<file path="src/rtl/rcpu_boot_pkg.sv">
// Shared definitions for the boot loader.
// State encoding and default parameter values.
package rcpu_boot_pkg;

   localparam int DEF_DATA_W        = 16;
   localparam int DEF_ADDR_W        = 16;
   localparam int DEF_BASE_ADDR     = 0;
   localparam int DEF_MAX_WORDS     = 256;
   localparam int DEF_RELEASE_DELAY = 4;

   typedef enum logic [2:0] {
      S_IDLE    = 3'd0,
      S_LOAD    = 3'd1,
      S_CHECK   = 3'd2,
      S_RELEASE = 3'd3,
      S_RUN     = 3'd4,
      S_ERROR   = 3'd5
   } state_t;

endpackage

</file>
<file path="src/rtl/boot_loader.sv">
// Streams an image into RAM, verifies a trailing checksum,
// then holds the CPU in reset for a fixed delay before releasing it.
module boot_loader
   import rcpu_boot_pkg::*;
#(
   parameter int DATA_W        = DEF_DATA_W,
   parameter int ADDR_W        = DEF_ADDR_W,
   parameter int BASE_ADDR     = DEF_BASE_ADDR,
   parameter int MAX_WORDS     = DEF_MAX_WORDS,
   parameter int RELEASE_DELAY = DEF_RELEASE_DELAY
)(
   input  logic              clk,
   input  logic              rst,
   input  logic              start,
   input  logic              inValid,
   output logic              inReady,
   input  logic [DATA_W-1:0] inData,
   input  logic              inLast,
   output logic              memWe,
   output logic [ADDR_W-1:0] memAddr,
   output logic [DATA_W-1:0] memWdata,
   output logic              cpuRst,
   output logic              busy,
   output logic              done,
   output logic              error,
   output logic [ADDR_W-1:0] wordCount
);

   // count is one bit wider so MAX_WORDS = 2^ADDR_W is reachable
   localparam int CW = ADDR_W + 1;
   localparam int RW = (RELEASE_DELAY > 1) ? $clog2(RELEASE_DELAY) : 1;

   state_t            state;
   state_t            nxt;
   logic [ADDR_W-1:0] addr;
   logic [DATA_W-1:0] sum;
   logic [CW-1:0]     cnt;
   logic [RW-1:0]     relCnt;
   logic              hs;
   logic              full;
   logic              wr;
   logic              init;

   assign hs   = inValid && inReady;
   assign full = (cnt == CW'(MAX_WORDS));
   assign wr   = (state == S_LOAD) && hs && (inLast || !full);
   assign init = start && (state == S_IDLE ||
                           state == S_RUN  ||
                           state == S_ERROR);

   assign wordCount = cnt[ADDR_W-1:0];

   // state register
   always_ff @(posedge clk or negedge rst) begin
      if (!rst) state <= S_IDLE;
      else      state <= nxt;
   end

   // next-state selection
   always_comb begin
      nxt = state;
      case (state)
         S_IDLE:    if (start) nxt = S_LOAD;
         S_LOAD:    if (hs) begin
                       if (inLast)    nxt = S_CHECK;
                       else if (full) nxt = S_ERROR;
                    end
         S_CHECK:   if (hs) nxt = (inData == sum) ? S_RELEASE : S_ERROR;
         S_RELEASE: if (relCnt == RW'(RELEASE_DELAY - 1)) nxt = S_RUN;
         S_RUN:     if (start) nxt = S_LOAD;
         S_ERROR:   if (start) nxt = S_LOAD;
         default:   nxt = S_IDLE;
      endcase
   end

   // status outputs decoded from state
   always_comb begin
      inReady = 1'b0;
      cpuRst  = 1'b1;
      busy    = 1'b0;
      done    = 1'b0;
      error   = 1'b0;
      case (state)
         S_LOAD:    begin inReady = 1'b1; busy = 1'b1; end
         S_CHECK:   begin inReady = 1'b1; busy = 1'b1; end
         S_RELEASE: busy = 1'b1;
         S_RUN:     begin cpuRst = 1'b0; done = 1'b1; end
         S_ERROR:   error = 1'b1;
         default:   ;
      endcase
   end

   // address, sum, count and RAM write port
   always_ff @(posedge clk or negedge rst) begin
      if (!rst) begin
         addr     <= ADDR_W'(BASE_ADDR);
         sum      <= '0;
         cnt      <= '0;
         memWe    <= 1'b0;
         memAddr  <= ADDR_W'(BASE_ADDR);
         memWdata <= '0;
      end else begin
         memWe <= wr;
         if (init) begin
            addr <= ADDR_W'(BASE_ADDR);
            sum  <= '0;
            cnt  <= '0;
         end else if (wr) begin
            memAddr  <= addr;
            memWdata <= inData;
            addr     <= addr + ADDR_W'(1);
            sum      <= sum + inData;
            cnt      <= cnt + CW'(1);
         end
      end
   end

   // cycles spent in release
   always_ff @(posedge clk or negedge rst) begin
      if (!rst)                    relCnt <= '0;
      else if (state == S_RELEASE) relCnt <= relCnt + RW'(1);
      else                         relCnt <= '0;
   end

endmodule

</file>
<file path="config.mk">
export PLATFORM = ihp-sg13g2
export DESIGN_NAME = boot_loader
export DESIGN_NICKNAME = d
export VERILOG_FILES = /design/src/rtl/rcpu_boot_pkg.sv /design/src/rtl/boot_loader.sv
export SDC_FILE = /design/constraint.sdc
export NUM_CORES = 1
export LEC_CHECK = 0
export BUFFER_PORTS_ARGS = -buffer_cell sg13g2_buf_1
export CAP_MARGIN = 20
export CORE_MARGIN = 18
export CORE_UTILIZATION = 52
export CTS_CLUSTER_SIZE = 8
export DETAILED_ROUTE_END_ITERATION = 8
export PLACE_DENSITY = 0.78
export SYNTH_ARGS = -nofsm -noshare
export SYNTH_HDL_FRONTEND = slang
export SYNTH_SLANG_ARGS = --single-unit
</file>
<file path="constraint.sdc">
create_clock -name clk -period 2.1 [get_ports clk]
set_clock_uncertainty 0.1 [all_clocks]
set_input_delay 0.21 -clock clk [delete_from_list [all_inputs] [get_ports clk]]
set_output_delay 0.21 -clock clk [all_outputs]
set_load 0.01 [all_outputs]
</file>
==> results of run 1 <==
-- flip-flops by register name, summed over array words and instances (netlist names) --
name and flops:
state 3, memWe 1, memWdata 16, memAddr 16
relCnt 2, addr 16, cnt 17, sum 16
-- cell usage after synthesis, drive strengths merged --
cell	number	area share, %
dfrbpq	87	47
buf	64	5.9
nor2	59	4.8
o21ai	54	5.4
nand2	50	4.0
xor2	28	4.5
mux2	27	5.4
xnor2	26	4.2
inv	24	1.5
nand3	20	2.0
a21oi	17	1.7
nor3	16	1.6
and2	13	1.3
a21o	12	1.7
nand4	10	1.2
nor4	10	1.4
a22oi	9	1.1
or2	8	0.80
a221oi	6	0.96
nand2b	5	0.56
nand3b	5	0.70
nor2b	5	0.54
and3	4	0.56
and4	3	0.52
or3	1	0.14
or4	1	0.16
-- report_power, final --
group	internal (uW)	switching, uW
combinational	602	836
clock	587	445
sequential	2730	183
-- final cells by class --
type | instances | area, um2
repair buffers | 139 | 1016
flip-flops and latches | 87 | 4266
inverters | 24 | 137.9
multi-input cells | 389 | 4124
clock inverters | 9 | 48.99
clock buffers | 17 | 391.9
fillers | 885 | 6857
-- worst max-delay path, stage by stage, from the launching register on --
cell and delay (ns):
dfrbpq_1 0.18, nor2b_2 0.15, nand3_1 0.11, nand2b_2 0.15
inv_4 0.04, and4_2 0.21, and3_2 0.17, and4_2 0.21
and3_2 0.17, nand4_1 0.12, buf_1 0.11, or2_1 0.10
a21o_1 0.11
-- layout by cell type (no fill, tap or decap), drive strengths merged --
master	n
nor2	59
nor2b	5
nand2b	5
nand3b	5
or2	8
inv	33
dfrbpq	87
a221oi	6
nand2	50
xnor2	26
and4	3
or4	1
mux2	27
and3	4
nor3	16
buf	156
nor4	10
nand3	20
a21o	12
a22oi	9
and2	13
o21ai	54
or3	1
a21oi	17
nand4	10
xor2	28
-- metrics by stage --
| step | util [%] | setup TNS [ns] |
|---|---|---|
| after detailed placement | 56.18 | 0 |
| after global routing | 59.29 | -0.03074 |
| after CTS | 58.80 | 0 |
| after global placement | 56.18 | 0 |
| after floorplan | - | 0 |
| final | 59.29 | 0 |
-- cell families after synthesis --
| logic type | after synthesis | synth area share (%) |
|---|---|---|
| XOR/XNOR | 54 | 8.684 |
| multiplexers | 27 | 5.427 |
| AO/OA/AOI/OAI | 98 | 10.87 |
| buffers and inverters | 88 | 7.417 |
| AND/OR/NAND/NOR | 210 | 20.38 |
| flip-flops | 87 | 47.22 |
-- per-layer routing --
metal   share of wire, %  global-route usage, %  vias up
Metal1                 -                      -     2145
Metal3                43                  12.49      127
Metal2                54                  21.44     1972
Metal5             0.077                      0        -
Metal4               3.6                0.04873        2
-- worst paths after layout --
check,start,end,slack [ns],cells after the start
worst max-delay path,state[0],addr[15],0.07,12
worst min-delay path,inData[6],memWdata[6],0.03,2
worst max register to register,state[0],addr[15],0.07,12
min in group asynchronous,rst,cnt[8],0.12,1
worst min register to register,relCnt[0],relCnt[0],0.18,1
max in group asynchronous,rst,sum[5],1.22,3
-- what timing repair did --
item | 4_1_cts | 5_1_grt
setup endpoints to repair | 0 | 5
gates resized for setup | 0 | 8
setup buffers | 0 | 6
==> impl_metrics.json, run 1 <==
{
  "h-tree-depth": 4,
  "fin_cells": 665,
  "place_congestion": 0.4894,
  "hp-class": "in -> reg",
  "violations": "max-fanout violations",
  "rsz0062_at_grt": "yes",
  "dr_wl_metal3_um": 7250,
  "via_per_inst": 6.385,
  "ios": 75,
  "metal4WireLength_um": 615,
  "syn_avg_cell_area_um2": 16.00,
  "grt_pass1_vias": 4244,
  "drtIter0Drc": 306,
  "clk_latency_ns": 0.33,
  "drt-metal2-wl_um": 9105,
  "vdd_drop_max_mv": 7.248,
  "area_delta_synth_final_pct": 10.61,
  "ys_types": 36,
  "clk_pin_slew_ns": 0.03,
  "power.total_uw": 5387,
  "portBuffers": 74,
  "drv_fanout": 1,
  "final_cell_area_um2": 9985,
  "endpoint_kind": "flip-flop",
  "maxSlewHeadroom_pct": 84.55,
  "ys_seq_area_share_pct": 47.22,
  "cts_root_buf": "buf_4",
  "p_leak_uw": 0.4805,
  "clk_path_buf_depth": 2,
  "grt_pass1_wl_um": 27040,
  "cts_buffers": 17,
  "cts_hold_buf": 0,
  "post-place-cells": 633,
  "tap-cell-count": 0,
  "critPathKind": "reg -> reg",
  "setup_slack_ns": 0.07215,
  "dpl.hpwl_um": 12890,
  "firstDrtPassIters": 4,
  "track_usage_pct": 8.221,
  "start_util_pct": 53.60,
  "std_cell_rows": 34,
  "antenna_found_initial": 0,
  "core_um2": 16840,
  "yosys_warnings": 1,
  "drv_slew": 0,
  "cts_tree": "built",
  "worst_pin_slew_ns": 0.3873,
  "crit_required_ns": 2.22,
  "diodes": 0,
  "setup_viol": 0,
  "max_freq_ghz": 0.4931,
  "synth_fp_nets": 585,
  "die-height_um": 167.8,
  "hold_ws_ns": 0.02671,
  "vias": 4246,
  "synthCells": 564,
  "nets": 679,
  "final_hold_viol_count": 0,
  "gr-total-overflow": 0,
  "drt_drc_violations_left": 0,
  "dpl-instance-area_um2": 9462,
  "dp_slack_ns": 0.03004,
  "start_kind": "flip-flop",
  "post_drt_wl_per_cell_um": 25.54,
  "ant_nets": 0,
  "cts.sink_count": 87,
  "ys_ff_latch": 87,
  "power.density_nw_per_um2": 539.5,
  "period_share_pct": 96.56,
  "status": "finished, violations left",
  "fp.dieW_um": 167.8,
  "drive_gt1_share_pct": 5.113,
  "grt_max_degree": 17,
  "crit_fanout": 5,
  "arrival_ns": 2.14,
  "maxCapViolCount": 0,
  "wl_um": 16990,
  "netlist_area_um2": 9027,
  "die_area_um2": 28140,
  "fin_crit_ns": 2.028
}
Note: power is estimated with default switching activity, not from simulation.
==> inputs of run 2 (changes only) <==
- BUFFER_PORTS_ARGS: -buffer_cell sg13g2_buf_1 -> default
- CORE_UTILIZATION: 52 -> 55
- DONT_BUFFER_PORTS: default -> 1
- PLACE_DENSITY: 0.78 -> 0.76
==> impl_metrics.json, run 2 (synthesis gave the netlist of run 1 again) <==
{
  "grt_pass1_wl_um": 24720,
  "power.density_nw_per_um2": 540.7,
  "drt_drc_violations_left": 0,
  "p_int_uw": 3863,
  "track_usage_pct": 8.000,
  "drv_fanout": 1,
  "cp_slowest_cell": "and4_2",
  "vdd_drop_max_mv": 5.568,
  "crit_required_ns": 2.21,
  "antenna_found_initial": 0,
  "start_util_pct": 56.68,
  "std_cell_rows": 33,
  "arrival_ns": 2.10,
  "diodes": 0,
  "drtIter0Drc": 241,
  "drive_gt1_share_pct": 4.918,
  "maxCapViolCount": 0,
  "gr-total-overflow": 0,
  "whs_path_depth": 4,
  "timing.rr.end": "addr[14]",
  "clk_path_buf_depth": 2,
  "post_drt_wl_per_cell_um": 26.74,
  "power.share.clock_pct": 19.4,
  "setup_viol": 0,
  "place_congestion": 0.4736,
  "tns_ns": 0,
  "cp_top_family": "simple AND/OR/NAND/NOR gates",
  "r2r_cells": 12,
  "start_kind": "flip-flop",
  "violations": "max-fanout violations",
  "final_cell_area_um2": 9734,
  "maxSlewHeadroom_pct": 86.17,
  "hold-path-endpoint": "sum[14]",
  "ant_nets": 0,
  "top_register": "cnt",
  "wl_um": 16310,
  "fin_crit_ns": 1.987,
  "final_hold_viol_count": 0,
  "critPathKind": "reg -> reg",
  "largest_reg_flops": 17,
  "crit_chain": "nor2b_2, nand3_1, nand2b_2, inv_4, and4_2, and3_2, and4_2, and3_2, nand4_1, buf_1, xnor2_1, nor2_1",
  "area_delta_synth_final_pct": 7.839,
  "hp-start": "inData[14]",
  "layout_commonest_cell": "dfrbpq_1",
  "nets": 624,
  "ios": 75,
  "rsz0062_at_grt": "no",
  "via_per_inst": 6.431,
  "final_cell_mix": "87 x dfrbpq_1, 63 x buf_1, 58 x nor2_1",
  "core_um2": 15930,
  "cts.sink_count": 87,
  "swShare_pct": 26.59,
  "h-tree-depth": 4,
  "cp.depth": 12,
  "crit_fanout": 7,
  "die-height_um": 164.1,
  "vias": 3923,
  "status": "finished, violations left",
  "cts_buffers": 17,
  "pwr-share-seq_pct": 56.3,
  "portBuffers": 0,
  "dpl-instance-area_um2": 8822,
  "grt_max_degree": 67,
  "grt_pass1_vias": 3897,
  "clk_pin_slew_ns": 0.04,
  "critPathBufInv": 2,
  "fp.dieW_um": 164.1,
  "dpl.hpwl_um": 11150,
  "netSwitchingPower_uw": 1400,
  "die_area_um2": 26930,
  "fill_cells": 817,
  "r2r_start": "state[0]",
  "cts_tree": "built",
  "firstDrtPassIters": 4,
  "p_leak_uw": 0.4407,
  "max_stage_delay_ns": 0.21,
  "r2r_setup_slack_ns": 0.11,
  "combPwrFrac_pct": 24.3,
  "worst_pin_slew_ns": 0.3467,
  "hp-class": "in -> reg",
  "cts_root_buf": "buf_4",
  "period_share_pct": 94.63,
  "tap-cell-count": 0,
  "max_freq_ghz": 0.5032,
  "drv_slew": 0,
  "clk_latency_ns": 0.34,
  "endpoint_kind": "flip-flop"
}
run 2: changes by cell type in the layout (fill, tap and decap cells not counted), moves of 2 or more:
| cell | previous run | this run |
|---|---|---|
| buf_1 | 138 | 63 |
| dlygate4sd3_1 | 0 | 20 |
| dfrbpq_1 | 85 | 87 |
| dfrbpq_2 | 2 | 0 |
| nor4_1 | 6 | 8 |
| nor4_2 | 4 | 2 |
run 2: worst max-delay path by stage:
| stage | startpoint | end | slack, ns |
|---|---|---|---|
| 2_1_floorplan | state[0] | addr[15] | 0.02 |
| 3_3_place_gp | state[0] | addr[15] | 0.14 |
| 3_5_place_dp | state[0] | addr[15] | 0.09 |
| 4_1_cts | rst | cnt[8] | 0.0003 |
| 5_1_grt | state[0] | addr[14] | 0.005 |
| 6_report | state[0] | addr[14] | 0.11 |
run 2: power by group through the flow:
stage,Clock (uW),Sequential [uW],Combinational (uW)
6_report,1020,2970,1280
5_1_grt,1100,3000,1410
4_1_cts,1040,2980,1250
3_5_place_dp,0,3000,1200
3_3_place_gp,0,2990,1150
2_1_floorplan,0,2890,1050
run 2: through the flow:
step	cells	worst slack, ns	util (%)	hold slack [ns]	total power (uW)
CTS	590	0.0003326	60.10	0.004713	5267
global route	610	0.004615	61.12	0.01529	5520
finish	610	0.1128	61.12	0.02759	5263
floorplan	564	0.02313	-	0.1561	3946
global placement	545	0.1426	55.39	0.1682	4141
detailed placement	545	0.09422	55.39	0.1812	4193
run 2: area by class of cell:
cell class                      instances  area [um2]  share of cell area [%]
Clock buffer                           17       391.9                   4.026
Clock inverter                          9       48.99                  0.5033
Inverter                               24       137.9                   1.417
Multi-Input combinational cell        389        4101                   42.12
Sequential cell                        87        4262                   43.78
Timing Repair Buffer                   84       792.9                   8.145
run 2: layer usage:
layer | vias up | GRT usage [%] | wire, um
Metal1 | 2024 | - | -
Metal3 | 97 | 12.34 | 7279
Metal2 | 1800 | 20.33 | 8497
Metal5 | - | 0 | 13
Metal4 | 2 | 0.2737 | 520
run 2: repair_timing:
action	in CTS	in global routing
hold buffers	19	1
setup endpoints to repair	0	5
hold endpoints to repair	50	1
gates resized for setup	0	4
setup buffers	0	4
run 2: worst min-delay path, cell delays in order:
cell and delay (ns):
a21oi_1 0.04, nand4_1 0.06, or2_1 0.07, a22oi_1 0.04
==> inputs of run 3 (changes only) <==
- GPL_TIMING_DRIVEN: default -> 0
==> impl_metrics.json, run 3 (synthesis gave the netlist of run 1 again) <==
{
  "busiest_layer": "Metal2",
  "combPwrFrac_pct": 27.4,
  "grt_pass1_vias": 4054,
  "violations": "max-fanout violations",
  "fin_util_pct": 63.09,
  "power.density_nw_per_um2": 543.9,
  "cts_buffers": 17,
  "netSwitchingPower_uw": 1486,
  "hp-class": "in -> reg",
  "nets": 651,
  "cts_root_buf": "buf_4",
  "crit_fanout": 6,
  "final_hold_viol_count": 0,
  "tns_ns": 0,
  "wl_um": 17350,
  "timing.rr.end": "sum[14]",
  "grtUsagemetal4_pct": 0.1027,
  "r2r_setup_slack_ns": 0.08,
  "final_cell_area_um2": 10050,
  "maxCapViolCount": 0,
  "startpoint": "inData[2]",
  "endpoint": "sum[13]",
  "ios": 75,
  "r2r_start": "sum[6]",
  "power.share.clock_pct": 18.7,
  "drt_drc_violations_left": 0,
  "p_leak_uw": 0.4328,
  "dpl-instance-area_um2": 9186,
  "fill_cells": 775,
  "max_freq_ghz": 0.4908,
  "crit_required_ns": 2.22,
  "clk_pin_slew_ns": 0.04,
  "ant_nets": 0,
  "start_kind": "input port",
  "layout_commonest_cell": "dfrbpq_1",
  "cp_slowest_cell": "dlygate4sd3_1",
  "diodes": 0,
  "antenna_found_initial": 0,
  "dr_wl_metal3_um": 7353,
  "max_stage_delay_ns": 0.35,
  "cts.sink_count": 87,
  "std_cell_rows": 33,
  "final_cell_mix": "85 x dfrbpq_1, 81 x buf_1, 57 x nor2_1",
  "drv_fanout": 2,
  "tap-cell-count": 0,
  "gr-total-overflow": 0,
  "cp.depth": 14,
  "drive_gt1_share_pct": 9.419,
  "grt_max_degree": 88,
  "r2r_cells": 14,
  "area_delta_synth_final_pct": 11.32,
  "clk_latency_ns": 0.34,
  "firstDrtPassIters": 4,
  "largest_reg_flops": 17,
  "core_um2": 15930,
  "worst_pin_slew_ns": 0.2961,
  "period_share_pct": 97.03,
  "cts_tree": "built",
  "swShare_pct": 27.18,
  "multi_input_area_um2": 4151,
  "post_drt_wl_per_cell_um": 27.24,
  "via_per_inst": 6.570,
  "arrival_ns": 2.16,
  "drt-metal2-wl_um": 9111,
  "grt_pass1_wl_um": 26940,
  "h-tree-depth": 4,
  "crit_chain": "dlygate4sd3_1, buf_4, nor2_1, nor4_2, nor2_2, a221oi_1, buf_2, nor4_2, nor4_2, buf_2, o21ai_1, xor2_1, nor3_1, a21o_1",
  "drv_slew": 0,
  "die_area_um2": 26930,
  "drtIter0Drc": 364,
  "critPathBufInv": 4,
  "metal3_usage_pct": 13.24,
  "clk_path_buf_depth": 2,
  "pwr-share-seq_pct": 53.9,
  "die-height_um": 164.1,
  "fp.dieW_um": 164.1,
  "endpoint_kind": "flip-flop",
  "fin_crit_ns": 2.038,
  "start_util_pct": 56.68,
  "metal4WireLength_um": 838,
  "track_usage_pct": 8.844,
  "status": "finished, violations left",
  "maxSlewHeadroom_pct": 88.19,
  "seqCellArea_um2": 4266,
  "vdd_drop_max_mv": 5.655,
  "place_congestion": 0.4740,
  "top_register": "cnt",
  "hp-start": "inData[0]",
  "vias": 4185,
  "setup_viol": 0,
  "portBuffers": 0,
  "cp_top_family": "buffers and inverters",
  "p_int_uw": 3980,
  "critPathKind": "in -> reg",
  "dpl.hpwl_um": 12240,
  "metal2_usage_pct": 23.18,
  "cpMostUsedCell": "nor4_2"
}
==> run 3: changes by cell type in the layout (fill, tap and decap cells not counted), moves of 3 or more <==
cell / before / now
buf_4: 1 / 5
buf_2: 1 / 12
buf_8: 16 / 21
buf_1: 63 / 81
dlygate4sd3_1: 20 / 8
nor4_1: 8 / 5
nor4_2: 2 / 5
==> run 3: stage by stage <==
step	hold slack (ns)	worst slack [ns]	std cells	power [uW]
2_1_floorplan	0.1561	0.02313	564	3946
3_3_place_gp	0.1673	-0.1279	564	4210
3_5_place_dp	0.1748	-0.4738	586	4328
4_1_cts	-0.08571	0.01287	627	5395
5_1_grt	0.01509	-0.05938	637	5759
6_report	0.02497	0.06238	637	5466
==> run 3: worst min-delay path: stages <==
cell	delay, ns
nand2_1	0.03
xnor2_1	0.08
nand2b_1	0.05
o21ai_1	0.05
==> run 3: layout make-up <==
| class | count | area share [%] |
|---|---|---|
| plain buffers | 56 | 4.370 |
| clock buffers | 17 | 3.900 |
| clock inverters | 9 | 0.4875 |
| inverters | 24 | 1.408 |
| multi-input cells | 389 | 41.31 |
| flip-flops and latches | 87 | 42.45 |
| repair buffers | 55 | 6.067 |
==> run 3: how the worst min path moves through the flow <==
stage                   end  slack [ns]  depth (start not counted)
2_1_floorplan     relCnt[0]        0.16                          1
4_1_cts        memWdata[10]       -0.09                          0
3_3_place_gp      relCnt[0]        0.17                          1
6_report             sum[1]        0.02                          4
3_5_place_dp      relCnt[0]        0.17                          1
5_1_grt        memWdata[11]        0.02                          1
==> run 3: repair_timing <==
| action | in CTS | in global routing |
|---|---|---|
| resized for setup | 16 | 22 |
| hold buffers | 8 | 1 |
| setup endpoints to repair | 55 | 40 |
| setup buffers | 11 | 13 |
| pin swaps | 7 | 14 |
| endpoints found under the hold margin | 98 | 87 |
==> run 3: power by group through the flow <==
| stage | registers, uW | logic, uW | clock network (uW) |
|---|---|---|---|
| 2_1_floorplan | 2890 | 1050 | 0 |
| 3_3_place_gp | 2950 | 1260 | 0 |
| 3_5_place_dp | 2960 | 1370 | 0 |
| 4_1_cts | 2940 | 1410 | 1040 |
| 5_1_grt | 2980 | 1660 | 1110 |
| 6_report | 2940 | 1500 | 1020 |
==> run 3: layer usage <==
layer | up-vias | part of all wire, %
Metal5 | - | 0.28
Metal4 | 4 | 4.8
Metal3 | 164 | 42
Metal2 | 1929 | 53
Metal1 | 2088 | -
